## src/rtl/mem_stage_lsu_pkg.sv

```systemverilog
// Shared constants and types for the memory-stage load/store unit.
// Holds the opcode and funct3 encodings and the LSU state enum.
package mem_stage_lsu_pkg;

   localparam int WIDTH     = 32;
   localparam int NUM_LANES = 4;

   localparam logic [6:0] OPC_LOAD  = 7'b0000011;
   localparam logic [6:0] OPC_STORE = 7'b0100011;

   localparam logic [2:0] F3_LB  = 3'b000;
   localparam logic [2:0] F3_LH  = 3'b001;
   localparam logic [2:0] F3_LW  = 3'b010;
   localparam logic [2:0] F3_LBU = 3'b100;
   localparam logic [2:0] F3_LHU = 3'b101;

   typedef enum logic [1:0] {
      IDLE = 2'd0,
      REQ  = 2'd1,
      RESP = 2'd2,
      DONE = 2'd3
   } lsu_state_t;

endpackage

```

## src/rtl/mem_stage_lsu_align.sv

```systemverilog
// Byte-lane steering for the LSU: store byte enables and replicated write
// data, load extraction with sign/zero extension, and legality check.
module lsu_align
   import mem_stage_lsu_pkg::*;
(
   input  logic [2:0]       funct3,
   input  logic             is_store,
   input  logic [1:0]       addr_lo,
   input  logic [WIDTH-1:0] rs2,
   input  logic [WIDTH-1:0] rdata,
   output logic [3:0]       be,
   output logic [WIDTH-1:0] wdata,
   output logic [WIDTH-1:0] load_data,
   output logic             bad
);

   logic       legal_s;
   logic       misalign_s;
   logic [7:0] byte_s;
   logic [15:0] half_s;

   // legality of funct3 for the access direction, plus natural alignment
   always_comb begin
      legal_s    = 1'b0;
      misalign_s = 1'b0;
      if (is_store) begin
         legal_s = (funct3 == F3_LB) || (funct3 == F3_LH) || (funct3 == F3_LW);
      end else begin
         legal_s = (funct3 == F3_LB) || (funct3 == F3_LH) || (funct3 == F3_LW) ||
                   (funct3 == F3_LBU) || (funct3 == F3_LHU);
      end
      case (funct3[1:0])
         2'b01:   misalign_s = addr_lo[0];
         2'b10:   misalign_s = (addr_lo != 2'b00);
         default: misalign_s = 1'b0;
      endcase
      bad = !legal_s || misalign_s;
   end

   // store lane enables and lane-replicated data
   always_comb begin
      be    = 4'b0000;
      wdata = rs2;
      case (funct3[1:0])
         2'b00: begin
            be    = 4'b0001 << addr_lo;
            wdata = {4{rs2[7:0]}};
         end
         2'b01: begin
            be    = addr_lo[1] ? 4'b1100 : 4'b0011;
            wdata = {2{rs2[15:0]}};
         end
         default: begin
            be    = 4'b1111;
            wdata = rs2;
         end
      endcase
   end

   // load lane extraction and extension
   always_comb begin
      byte_s    = 8'h00;
      half_s    = addr_lo[1] ? rdata[31:16] : rdata[15:0];
      load_data = rdata;
      case (addr_lo)
         2'b00:   byte_s = rdata[7:0];
         2'b01:   byte_s = rdata[15:8];
         2'b10:   byte_s = rdata[23:16];
         2'b11:   byte_s = rdata[31:24];
         default: byte_s = 8'h00;
      endcase
      case (funct3)
         F3_LB:   load_data = {{24{byte_s[7]}}, byte_s};
         F3_LH:   load_data = {{16{half_s[15]}}, half_s};
         F3_LBU:  load_data = {24'h000000, byte_s};
         F3_LHU:  load_data = {16'h0000, half_s};
         default: load_data = rdata;
      endcase
   end

endmodule

```

## src/rtl/mem_stage_lsu.sv

```systemverilog
// Memory-stage LSU: issues loads/stores as req/gnt/rvalid bus transactions,
// stalls the pipeline while an access is in flight, and formats load data.
module mem_stage_lsu
   import mem_stage_lsu_pkg::*;
(
   input  logic             clk,
   input  logic             rst,
   input  logic [WIDTH-1:0] mem_alu_result,
   input  logic [WIDTH-1:0] mem_reg_data2,
   input  logic [2:0]       mem_funct3,
   input  logic [6:0]       mem_opcode,
   input  logic             mem_mem_wr_en,
   output logic             dbus_req,
   output logic             dbus_we,
   output logic [WIDTH-1:0] dbus_addr,
   output logic [3:0]       dbus_be,
   output logic [WIDTH-1:0] dbus_wdata,
   input  logic             dbus_gnt,
   input  logic             dbus_rvalid,
   input  logic [WIDTH-1:0] dbus_rdata,
   output logic             lsu_stall,
   output logic [WIDTH-1:0] wb_load_data,
   output logic             misalign_err
);

   lsu_state_t       state_r;
   lsu_state_t       next_state_s;
   logic [2:0]       funct3_r;
   logic             is_load_s;
   logic             is_store_s;
   logic             mem_op_s;
   logic             accept_s;
   logic [2:0]       align_f3_s;
   logic [1:0]       align_lo_s;
   logic [3:0]       be_s;
   logic [WIDTH-1:0] wdata_s;
   logic [WIDTH-1:0] load_data_s;
   logic             bad_s;

   assign is_load_s  = (mem_opcode == OPC_LOAD);
   assign is_store_s = (mem_opcode == OPC_STORE) && mem_mem_wr_en;
   assign mem_op_s   = is_load_s || is_store_s;
   assign accept_s   = (state_r == IDLE) && mem_op_s && !bad_s;

   // In IDLE the aligner looks at the incoming op; afterwards at the latched request.
   assign align_f3_s = (state_r == IDLE) ? mem_funct3 : funct3_r;
   assign align_lo_s = (state_r == IDLE) ? mem_alu_result[1:0] : dbus_addr[1:0];

   lsu_align u_align (
      .funct3    (align_f3_s),
      .is_store  (is_store_s),
      .addr_lo   (align_lo_s),
      .rs2       (mem_reg_data2),
      .rdata     (dbus_rdata),
      .be        (be_s),
      .wdata     (wdata_s),
      .load_data (load_data_s),
      .bad       (bad_s)
   );

   // state register
   always_ff @(posedge clk or posedge rst) begin
      if (rst) begin
         state_r <= IDLE;
      end else begin
         state_r <= next_state_s;
      end
   end

   // next-state logic; stray gnt/rvalid outside REQ/RESP have no effect
   always_comb begin
      next_state_s = state_r;
      case (state_r)
         IDLE: begin
            if (accept_s) next_state_s = REQ;
            else          next_state_s = IDLE;
         end
         REQ: begin
            if (dbus_gnt) next_state_s = dbus_we ? DONE : RESP;
            else          next_state_s = REQ;
         end
         RESP: begin
            if (dbus_rvalid) next_state_s = DONE;
            else             next_state_s = RESP;
         end
         DONE:    next_state_s = IDLE;
         default: next_state_s = IDLE;
      endcase
   end

   // request registers, held stable from acceptance until the next accepted op
   always_ff @(posedge clk or posedge rst) begin
      if (rst) begin
         dbus_req   <= 1'b0;
         dbus_we    <= 1'b0;
         dbus_addr  <= {WIDTH{1'b0}};
         dbus_be    <= 4'b0000;
         dbus_wdata <= {WIDTH{1'b0}};
         funct3_r   <= 3'b000;
      end else begin
         dbus_req <= (next_state_s == REQ);
         if (accept_s) begin
            dbus_we    <= is_store_s;
            dbus_addr  <= mem_alu_result;
            dbus_be    <= be_s;
            dbus_wdata <= wdata_s;
            funct3_r   <= mem_funct3;
         end else begin
            dbus_we    <= dbus_we;
            dbus_addr  <= dbus_addr;
            dbus_be    <= dbus_be;
            dbus_wdata <= dbus_wdata;
            funct3_r   <= funct3_r;
         end
      end
   end

   // load result capture
   always_ff @(posedge clk or posedge rst) begin
      if (rst) begin
         wb_load_data <= {WIDTH{1'b0}};
      end else if ((state_r == RESP) && dbus_rvalid) begin
         wb_load_data <= load_data_s;
      end else begin
         wb_load_data <= wb_load_data;
      end
   end

   // stall and reject flags, both forced low while reset is asserted
   always_comb begin
      lsu_stall    = 1'b0;
      misalign_err = 1'b0;
      if (rst) begin
         lsu_stall    = 1'b0;
         misalign_err = 1'b0;
      end else begin
         case (state_r)
            IDLE: begin
               lsu_stall    = mem_op_s && !bad_s;
               misalign_err = mem_op_s && bad_s;
            end
            REQ:     lsu_stall = 1'b1;
            RESP:    lsu_stall = 1'b1;
            default: lsu_stall = 1'b0;
         endcase
      end
   end

endmodule
```

## config.mk

```make
export PLATFORM = ihp-sg13g2
export DESIGN_NAME = mem_stage_lsu
export DESIGN_NICKNAME = d
export VERILOG_FILES = /design/src/rtl/mem_stage_lsu_pkg.sv /design/src/rtl/mem_stage_lsu_align.sv /design/src/rtl/mem_stage_lsu.sv
export SDC_FILE = /design/constraint.sdc
export NUM_CORES = 1
export LEC_CHECK = 0
export BUFFER_PORTS_ARGS = -buffer_cell sg13g2_buf_4
export CORE_MARGIN = 35
export CORE_UTILIZATION = 40
export CTS_CLUSTER_SIZE = 5
export DETAILED_ROUTE_END_ITERATION = 16
export PLACE_DENSITY_LB_ADDON = 0.2
export SYNTH_ARGS = -nofsm -noshare
export SYNTH_HDL_FRONTEND = slang
export SYNTH_HIERARCHICAL = 1
export SYNTH_SLANG_ARGS = --single-unit
export TNS_END_PERCENT = 20
```

## constraint.sdc

```tcl
create_clock -name clk -period 7 [get_ports clk]
set_clock_uncertainty 0.1 [all_clocks]
set_input_delay 0.35 -clock clk [delete_from_list [all_inputs] [get_ports clk]]
set_output_delay 0.35 -clock clk [all_outputs]
set_load 0.05 [all_outputs]
```

==> run metrics, run 1 <==
delay-heaviest family, CP=buffers and inverters; core area=0.02359 mm2; clock-pin slew on the worst setup and hold paths=~0.03 ns; Lkg Pwr=between 700 and 800 nW; tap cells=0; CTS Hold Bufs=0; Final TNS setup=0 ns; pin count of the biggest net entering global routing=17; CP max stage cell=nand3_1; I/O Pins=approximately 220; Post-CTS Setup Inserts=0; Worst setup EP type=flop; # resized after CTS=0; vias in the first global route=4565; xor/xnor share of the synthesized area=0%; Ant. Diodes=0; post-synthesis register bit count=roughly 110; row cnt=40; worst vdd ir=between 2000 and 2500 uV; reg2reg setup slack=4.52 ns; fmax=roughly 0.40 GHz; outcome=complete, but fails checks; DRC=0; final worst slack=between 4 and 5 ns; hold_ws=about 0.14 ns; largest family of logic cells by synthesized area=multiplexers; Total Power=~0.0027 W; I/O Buffers=around 210; Layout Area Growth over Synthesis=37.49%; crit path cell chain=nor2_2, buf_1, mux2_1, nor2_2, a22oi_1, nor2_1, nand3_1, buf_1, buf_1, buf_1, mux2_1; first-pass GRT wire length=between 30 and 40 mm; worst-skew pair later-pin latency=around 0.30 ns; critical-path maximum fanout=8; cell accounting for the most synthesized area=dfrbpq_1; Final Max Tran Viols=0; crit path buf inv count=4; worst hold path stage count=2; actual slew at the worst max-slew pin=0.4024 ns; slew margin rel.=between 80 and 90%; H-Tree Depth=4; Root Buffer Master=buf_8; fin crit share=a little over a third; synth top area cells=dfrbpq_1, mux2_1, buf_16; syn_area_per_cell=roughly 22 um2; Clock Path Buffers=2; startpoint types=flop; Post-Syn Nets=around 560; Ys Warns=4; Int Pwr=0.001876 W; chip height=around 230 um; Starting Density=between 40% and 50%; switch share=between 30% and 40%; HP Class=in2reg; Crit. Startpoint=state_r[0]; worst path arrival time=2.56 ns; fraction of layout cells with a size suffix above 1=35.95%; critical path type=reg2reg; total of max-cap violations=0; Cell variety after synth=28; Routed Wire Length=26.56 mm; most used cell, CP=buf_1; max-fanout violation count=1; Syn Inst Count=between 400 and 500; Power Density=roughly 200 mW/mm2; Final GP Congestion=between 0.5 and 0.6; R2R cell count=11; Die Area=~0.05 mm2; total grt overflow=0; post-synthesis compound-gate area fraction=~8%; DR WL/cell=37.89 um; Worst Path Required=roughly 7.1 ns; final setup fails=0; Die X=~230 um; Clock power frac=a little under a fifth; DRT Pass-1 Iters=4; All-Layer GR Usage=between 6 and 7%; NetSw=0.0008453 W; hold endpoint=dbus_addr[10]; Via Count=between 4000 and 5000; CTS tree=done; post-synthesis mux area share=about a quarter; Post-DRT Antenna Nets=0; initial DRC count=approximately 180; Gate power share=approximately 38%; Hold Violations, Final=0; Crit Reg-Reg Startpoint=state_r[0]; share of the synthesized area in the top cell type=53.56%; share of power burned in registers=between 40% and 50%; failing checks=max-fanout violations; Detailed Place HPWL=~23 mm; Synth Cell Area=between 0.009 and 0.01 mm2; Min Clock Period, post-route=between 2 and 2.5 ns; simple-gate area share of the yosys netlist=under 10%; Via density=approximately 5.9; Place WS=4.440 ns; min-delay src=mem_alu_result[10]; slowest stage delay, CP=between 0.3 and 0.4 ns; R2R Path End=dbus_addr[4]; Final nets=809; RSZ-0062 raised after global routing=false; number of CTS-inserted buffers=17; sequential area share after synthesis=about 54%; clock sink count=~110; initial antenna violation count=0
[synth_stat cells]
library cell and number:
mux2_1 124, dfrbpq_1 107, o21ai_1 29, nand2_1 26, buf_1 21, inv_1 21
nor2b_1 20, a22oi_1 19, a21o_1 17, a21oi_1 11, nor2_1 10, nand2_2 9
buf_16 7, buf_2 4, nor2_2 4, buf_8 3, mux2_2 3, nand3_1 3
nand4_1 2, nor2b_2 2, and2_1 1, and3_1 1, and3_2 1, nand2b_2 1
nor3_1 1, nor4_1 1, nor4_2 1, or2_1 1
[state kept, by name (all words and copies together), names as in the netlist]
signal        count
dbus_addr        32
dbus_be           4
dbus_we           1
funct3_r          3
dbus_req          1
state_r           2
dbus_wdata       32
wb_load_data     32
[per-layer routing]
| metal | vias to the layer above | wire length (um) | global-route usage [%] |
|---|---|---|---|
| Metal3 | 62 | 12740 | 11.68 |
| Metal4 | 4 | 254 | 0.06677 |
| Metal1 | 2153 | - | - |
| Metal2 | 1885 | 13560 | 16.05 |
| Metal5 | - | 6 | 0 |
[stage by stage]
step,util [%],instance area (um2),cells
floorplan,-,9787,450
finish,57.05,13460,701
detailed placement,53.75,12680,679
global route,57.05,13460,701
CTS,57.05,13460,701
global placement,53.75,12680,679
[worst max-delay path by stage]
stage | endpoint | slack, ns | depth (start not counted)
floorplan | dbus_addr[0] | 4.50 | 1
global placement | dbus_addr[23] | 4.53 | 12
detailed placement | dbus_addr[4] | 4.44 | 11
CTS | dbus_addr[4] | 4.49 | 11
global route | dbus_addr[11] | 4.29 | 11
finish | dbus_addr[4] | 4.52 | 11
[worst reg2reg max path, stage delays in order, from the launching register on]
cell,delay (ns)
dfrbpq_1,0.20
nor2_2,0.08
buf_1,0.18
mux2_1,0.24
nor2_2,0.13
a22oi_1,0.14
nor2_1,0.11
nand3_1,0.33
buf_1,0.22
buf_1,0.21
buf_1,0.23
mux2_1,0.19
[power groups by stage]
stage | combinational (W) | clock (W) | sequential, W
2_1_floorplan | 0.000362 | 0 | 0.00147
3_3_place_gp | 0.00103 | 0 | 0.00119
3_5_place_dp | 0.00104 | 0 | 0.00119
4_1_cts | 0.00104 | 0.000531 | 0.00118
5_1_grt | 0.00109 | 0.000551 | 0.00120
6_report | 0.00102 | 0.000520 | 0.00118
[layout by cell type (no fill, tap or decap), types with 11 or more instances in the layout]
master and instances:
a21o_1 17, a21oi_1 11, a22oi_1 19, buf_1 50
buf_16 16, buf_4 214, dfrbpq_1 107, inv_1 26
mux2_1 124, nand2_1 26, nor2b_1 20, o21ai_1 29
[final cells by class]
type | instances | area [um2]
Inverter | 21 | 114.3
Clock buffer | 17 | 749.3
Multi-Input combinational cell | 287 | 3854
Fill cell | 1232 | 10130
Sequential cell | 107 | 5242
Clock inverter | 5 | 27.22
Timing Repair Buffer | 264 | 3469
[cells by family after synthesis]
logic type             count (synthesis)
DFF                                  107
muxes                                127
buffers and inverters                 56
and+or+nand+nor                       84
AOI/OAI and AO/OA                     76
Note: power is estimated with default switching activity, not from simulation.
==> run 2: changes to the inputs <==
==> constraint.sdc (replaced) <==
create_clock -name clk -period 2.3 [get_ports clk]
set_clock_uncertainty 0.1 [all_clocks]
set_input_delay 0.115 -clock clk [delete_from_list [all_inputs] [get_ports clk]]
set_output_delay 0.115 -clock clk [all_outputs]
set_load 0.05 [all_outputs]
==> run 2 against run 1 <==
Effect of this change:
- the run still ends with max-fanout violations unresolved
- hold slack lost 0.12 ns
- die area is the same
- core utilization grew 5.8 points
- non-clock buffer count grew 88
- wire length grew 7.3%
- total power grew to 3.1 times the previous value
- worst setup slack lost 4.3 ns
- clock power grew to 3.1 times the previous value
- register-to-register slack lost 4.3 ns
- sequential share of layout area shrank 3.6 points
- sequential power grew to 3.0 times the previous value
==> run metrics, run 2 (synthesized netlist as in run 1, its figures left out) <==
outcome=complete, but fails checks (unchanged); failing checks=max-fanout violations (unchanged); I/O Buffers=214 (unchanged); Min Clock Period, post-route=2.070 ns (was 2.482 ns); vias in the first global route=4991 (was 4565); Worst Path Required=2.38 ns (was 7.08 ns); pin count of the biggest net entering global routing=17 (unchanged); DR WL/cell=36.11 um (was 37.89 um); final setup fails=0 (unchanged); startpoint types=flop (unchanged); Detailed Place HPWL=22.86 mm (was 22.79 mm); chip height=226.4 um (unchanged); min-delay src=mem_reg_data2[29] (was mem_alu_result[10]); clock sink count=107 (unchanged); total grt overflow=0 (unchanged); All-Layer GR Usage=7.229% (was 6.845%); I/O Pins=215 (unchanged); Crit. Startpoint=state_r[1] (was state_r[0]); Post-CTS Setup Inserts=0 (unchanged); Hold Violations, Final=0 (unchanged); Crit Reg-Reg Startpoint=state_r[1] (was state_r[0]); tap cells=0 (unchanged); Worst setup EP type=flop (unchanged); hold_ws=0.01607 ns (was 0.1352 ns); Worst Setup EP=dbus_wdata[8] (was dbus_addr[4]); Routed Wire Length=28.49 mm (was 26.56 mm); worst vdd ir=15660 uV (was 2442 uV); final worst slack=0.2296 ns (was 4.518 ns); core area=0.02359 mm2 (unchanged); Post-DRT Antenna Nets=0 (unchanged); actual slew at the worst max-slew pin=0.4020 ns (was 0.4024 ns); Final nets=897 (was 809); slew margin rel.=83.97% (was 83.95%); Final GP Congestion=0.5616 (was 0.5745); critical-path maximum fanout=8 (unchanged); fraction of layout cells with a size suffix above 1=32.19% (was 35.95%); total of max-cap violations=0 (unchanged); Place WS=0.2340 ns (was 4.440 ns); Ant. Diodes=0 (unchanged); R2R cell count=9 (was 11); commonest non-fill, non-tap cell in the layout=buf_4 (unchanged); Clock Path Buffers=2 (unchanged); Lkg Pwr=707.8 nW (was 754.5 nW); Final TNS setup=0 ns (unchanged); HP Class=in2reg (unchanged); clock-pin slew on the worst setup and hold paths=0.03 ns (about the same); fmax=0.4830 GHz (was 0.4029 GHz); DRC=0 (unchanged); Root Buffer Master=buf_8 (unchanged); Starting Density=41.49% (unchanged); Final Max Tran Viols=0 (unchanged); worst-skew pair later-pin latency=0.30 ns (about the same); Regs by FF count=dbus_addr (32), dbus_wdata (32), wb_load_data (32) (unchanged); Layout Area Growth over Synthesis=51.43% (was 37.49%); reg2reg setup slack=0.23 ns (was 4.52 ns); RSZ-0062 raised after global routing=false (unchanged); Power Density=567.3 mW/mm2 (was 202.3 mW/mm2); initial antenna violation count=0 (unchanged); initial DRC count=167 (was 178); Die X=226.4 um (unchanged); row cnt=40 (unchanged); Via density=5.754 (was 5.854); max-fanout violation count=1 (unchanged); fin crit share=90.02% (was 35.46%); Die Area=0.05127 mm2 (unchanged); first-pass GRT wire length=40.34 mm (was 37.63 mm); R2R Path End=dbus_wdata[8] (was dbus_addr[4]); most frequent cells in the layout=buf_4, mux2_1, dfrbpq_1, dlygate4sd3_1, buf_1 (was buf_4, mux2_1, dfrbpq_1, buf_1, o21ai_1); CTS tree=done (unchanged); H-Tree Depth=4 (unchanged); worst path arrival time=2.15 ns (was 2.56 ns); critical path type=reg2reg (unchanged); Via Count=4540 (was 4104); Filler cells=1098 (was 1232); number of CTS-inserted buffers=17 (unchanged); DRT Pass-1 Iters=4 (unchanged)
[run 2: worst max-delay path: stages (launching register included)]
cell and delay, ns:
dfrbpq_1 0.20, nor2_2 0.15, mux2_1 0.29, inv_1 0.14, a22oi_1 0.15, nor2_1 0.11
nand3_1 0.25, buf_2 0.18, buf_1 0.19, mux2_1 0.18
[run 2: worst min path at each step]
stage               depth (start not counted)  slack [ns]              to
floorplan                                   2        0.13         dbus_we
global placement                            2        0.21   dbus_addr[20]
detailed placement                          2        0.21   dbus_addr[20]
CTS                                         3      0.0001  dbus_wdata[12]
global route                                3       0.002  dbus_wdata[15]
finish                                      4        0.02  dbus_wdata[29]
[run 2: final cells by class]
class	count	area [um2]	share of cell area [%]
Clock buffer	17	749.3	5.056
Timing Repair Buffer	352	4834	32.62
Multi-Input combinational cell	287	3854	26.00
Inverter	21	114.3	0.7713
Clock inverter	5	27.22	0.1836
Sequential cell	107	5242	35.37
[run 2: timing repair]
action | in CTS | in global routing
hold buffers | 77 | 2
resized for setup | 0 | 0
endpoints found under the hold margin | 77 | 2
[run 2: metrics by stage]
step | util [%] | total power, W | std cells | cell area, um2
2_1_floorplan | - | 0.005588 | 450 | 9787
3_3_place_gp | 54.07 | 0.006736 | 688 | 12750
3_5_place_dp | 54.07 | 0.006779 | 688 | 12750
4_1_cts | 62.69 | 0.008484 | 787 | 14790
5_1_grt | 62.83 | 0.008765 | 789 | 14820
6_report | 62.83 | 0.008407 | 789 | 14820
[run 2: power by group]
group | total [W] | internal [W] | switching, W
combinational | 0.00322 | 0.00138 | 0.00184
sequential | 0.00359 | 0.00336 | 0.000229
clock | 0.00160 | 0.00105 | 0.000548
total | 0.00841 | 0.00578 | 0.00262
[run 2: metal layers]
| metal | vias to the layer above | GRT usage (%) | part of all wire, % | wire length, um |
|---|---|---|---|---|
| Metal1 | 2333 | - | - | - |
| Metal4 | 0 | 0.07512 | 1.4 | 410 |
| Metal2 | 2134 | 17.65 | 53 | 14970 |
| Metal3 | 73 | 11.77 | 46 | 13110 |
| Metal5 | - | 0 | 0 | 0 |
==> run 3: changes to the inputs <==
==> constraint.sdc (replaced) <==
create_clock -name clk -period 1.9 [get_ports clk]
set_clock_uncertainty 0.1 [all_clocks]
set_input_delay 0.095 -clock clk [delete_from_list [all_inputs] [get_ports clk]]
set_output_delay 0.095 -clock clk [all_outputs]
set_load 0.05 [all_outputs]
==> run 3 against run 2 <==
Effect of this change:
- the run still ends with max-fanout violations unresolved
- combinational power rose by 23%
- first-iteration DRC count rose by 53%
- critical path depth rose by 1
- design area rose by 2.2%
- via count rose by 1.4%
- total power rose by 22%
- register-to-register slack got worse by 0.12 ns
- worst setup slack got worse by 0.12 ns
- largest cell class unchanged
- largest power group unchanged
==> run metrics, run 3 (synthesized netlist as in run 1, its figures left out) <==
DP Cell Count=690 (was 688); row cnt=40 (unchanged); Clock Path Buffers=2 (unchanged); Via Count=4603 (was 4540); clock-pin slew on the worst setup and hold paths=0.03 ns (about the same); initial DRC count=256 (was 167); worst-skew pair later-pin latency=0.30 ns (about the same); number of CTS-inserted buffers=17 (unchanged); switch share=31.23% (was 31.18%); worst path arrival time=1.87 ns (was 2.15 ns); commonest non-fill, non-tap cell in the layout=buf_4 (unchanged); failing checks=max-fanout violations (unchanged); Starting Density=41.49% (unchanged); Ant. Diodes=0 (unchanged); hold_ws=0.01362 ns (was 0.01607 ns); Crit Reg-Reg Startpoint=state_r[1] (unchanged); clock sink count=107 (unchanged); Filler cells=1055 (was 1098); Final Max Tran Viols=0 (unchanged); Metal2 WL=15.40 mm (was 14.97 mm); Detailed Place HPWL=23.14 mm (was 22.86 mm); Routed Wire Length=29.02 mm (was 28.49 mm); Root Buffer Master=buf_8 (unchanged); Worst setup EP type=flop (unchanged); I/O Pins=215 (unchanged); Min Clock Period, post-route=1.789 ns (was 2.070 ns); Die X=226.4 um (unchanged); critical path type=reg2reg (unchanged); fraction of layout cells with a size suffix above 1=33.66% (was 32.19%); Final TNS setup=0 ns (unchanged); critical-path maximum fanout=8 (unchanged); Final Util=64.23% (was 62.83%); multi-input logic area=0.003865 mm2 (was 0.003854 mm2); fin crit share=94.18% (was 90.02%); share of power burned in registers=42.5% (was 42.7%); pin count of the biggest net entering global routing=17 (unchanged); total grt overflow=0 (unchanged); outcome=complete, but fails checks (unchanged); H-Tree Depth=4 (unchanged); Worst Setup EP=dbus_addr[27] (was dbus_wdata[8]); fmax=0.5589 GHz (was 0.4830 GHz); Crit. Startpoint=state_r[1] (unchanged); R2R Path End=dbus_addr[27] (was dbus_wdata[8]); I/O Buffers=214 (unchanged); DRT Pass-1 Iters=4 (unchanged); DRC=0 (unchanged); most frequent cells in the layout=buf_4, mux2_1, dfrbpq_1, dlygate4sd3_1, buf_1 (unchanged); vias in the first global route=5073 (was 4991); Hold Violations, Final=0 (unchanged); Layout Area Growth over Synthesis=54.80% (was 51.43%); All-Layer GR Usage=7.326% (was 7.229%); DR WL Metal3=13.21 mm (was 13.11 mm); reg2reg setup slack=0.11 ns (was 0.23 ns); Lkg Pwr=699.6 nW (was 707.8 nW); Clock power frac=18.7% (was 19.0%); RSZ-0062 raised after global routing=true (was false); Final GP Congestion=0.5894 (was 0.5616); worst vdd ir=5436 uV (was 15660 uV); tap cells=0 (unchanged); total of max-cap violations=0 (unchanged); initial antenna violation count=0 (unchanged); DR WL/cell=35.91 um (was 36.11 um); actual slew at the worst max-slew pin=0.4447 ns (was 0.4020 ns); Final nets=916 (was 897); HP Class=in2reg (unchanged); Regs by FF count=dbus_addr (32), dbus_wdata (32), wb_load_data (32) (unchanged); Worst Path Required=1.98 ns (was 2.38 ns); Die Area=0.05127 mm2 (unchanged); Metal4 WL=410 um (unchanged); Final Non-Filler Cells=808 (was 789); Power Density=675.7 mW/mm2 (was 567.3 mW/mm2); NetSw=0.003197 W (was 0.002622 W); register area=0.005242 mm2 (unchanged); max-fanout violation count=1 (unchanged); Gate power share=38.8% (was 38.3%); Post-DRT Antenna Nets=0 (unchanged); R2R cell count=10 (was 9); chip height=226.4 um (unchanged); Int Pwr=0.007039 W (was 0.005785 W); CTS tree=done (unchanged); first-pass GRT wire length=40.78 mm (was 40.34 mm); core area=0.02359 mm2 (unchanged); final setup fails=0 (unchanged); slew margin rel.=82.26% (was 83.97%); Total Power=0.01024 W (was 0.008407 W); startpoint types=flop (unchanged); Via density=5.697 (was 5.754)
-- run 3: critical path, cell delays in order, from the launching register on --
cell      delay, ns
dfrbpq_1       0.20
nor2_2         0.14
buf_1          0.11
mux2_1         0.19
a22oi_1        0.09
a22oi_1        0.13
nor2_1         0.11
nand3_1        0.14
buf_4          0.15
buf_2          0.15
mux2_1         0.16
-- run 3: metal layers --
layer / vias to the layer above / track usage, % / part of all wire (%)
Metal1: 2362 / - / -
Metal2: 2150 / 17.95 / 53
Metal3: 91 / 11.94 / 46
Metal4: 0 / 0 / 1.4
Metal5: - / 0 / 0
-- run 3: repair_timing --
| item | in CTS | in global routing |
|---|---|---|
| hold endpoints to repair | 92 | 0 |
| hold buffers | 95 | 0 |
| gates resized for setup | 0 | 13 |
| setup buffers | 0 | 1 |
| setup endpoints to repair | 0 | 84 |
-- run 3: how the worst min path moves through the flow --
| stage | from | to | slack [ns] | cells past startpoint |
|---|---|---|---|---|
| 2_1_floorplan | mem_mem_wr_en | dbus_we | 0.11 | 2 |
| 5_1_grt | dbus_rdata[21] | wb_load_data[21] | 0.02 | 4 |
| 6_report | dbus_rdata[21] | wb_load_data[21] | 0.01 | 4 |
| 3_3_place_gp | mem_alu_result[12] | dbus_addr[12] | 0.19 | 2 |
| 4_1_cts | dbus_rdata[21] | wb_load_data[21] | 0.003 | 4 |
| 3_5_place_dp | mem_alu_result[18] | dbus_addr[18] | 0.19 | 2 |
-- run 3: through the flow --
step | area (um2) | setup WS (ns)
floorplan | 9789 | -0.08130
global placement | 12780 | 0.08212
detailed placement | 12780 | 0.02643
CTS | 15110 | 0.02518
global route | 15150 | -0.01899
finish | 15150 | 0.1107
-- run 3: final cells by class --
cell class,instances,share of cell area (%)
Timing Repair Buffer,371,34.00
Inverter,21,0.7665
Sequential cell,107,34.60
Multi-Input combinational cell,287,25.51
Clock inverter,5,0.1796
Clock buffer,17,4.946
-- run 3: power by group through the flow --
stage / Sequential [W] / Clock, W / Combinational (W)
after floorplan: 0.00542 / 0 / 0.00133
after global placement: 0.00437 / 0 / 0.00382
after detailed placement: 0.00437 / 0 / 0.00388
after CTS: 0.00436 / 0.00194 / 0.00400
after global routing: 0.00441 / 0.00203 / 0.00422
final: 0.00435 / 0.00192 / 0.00397
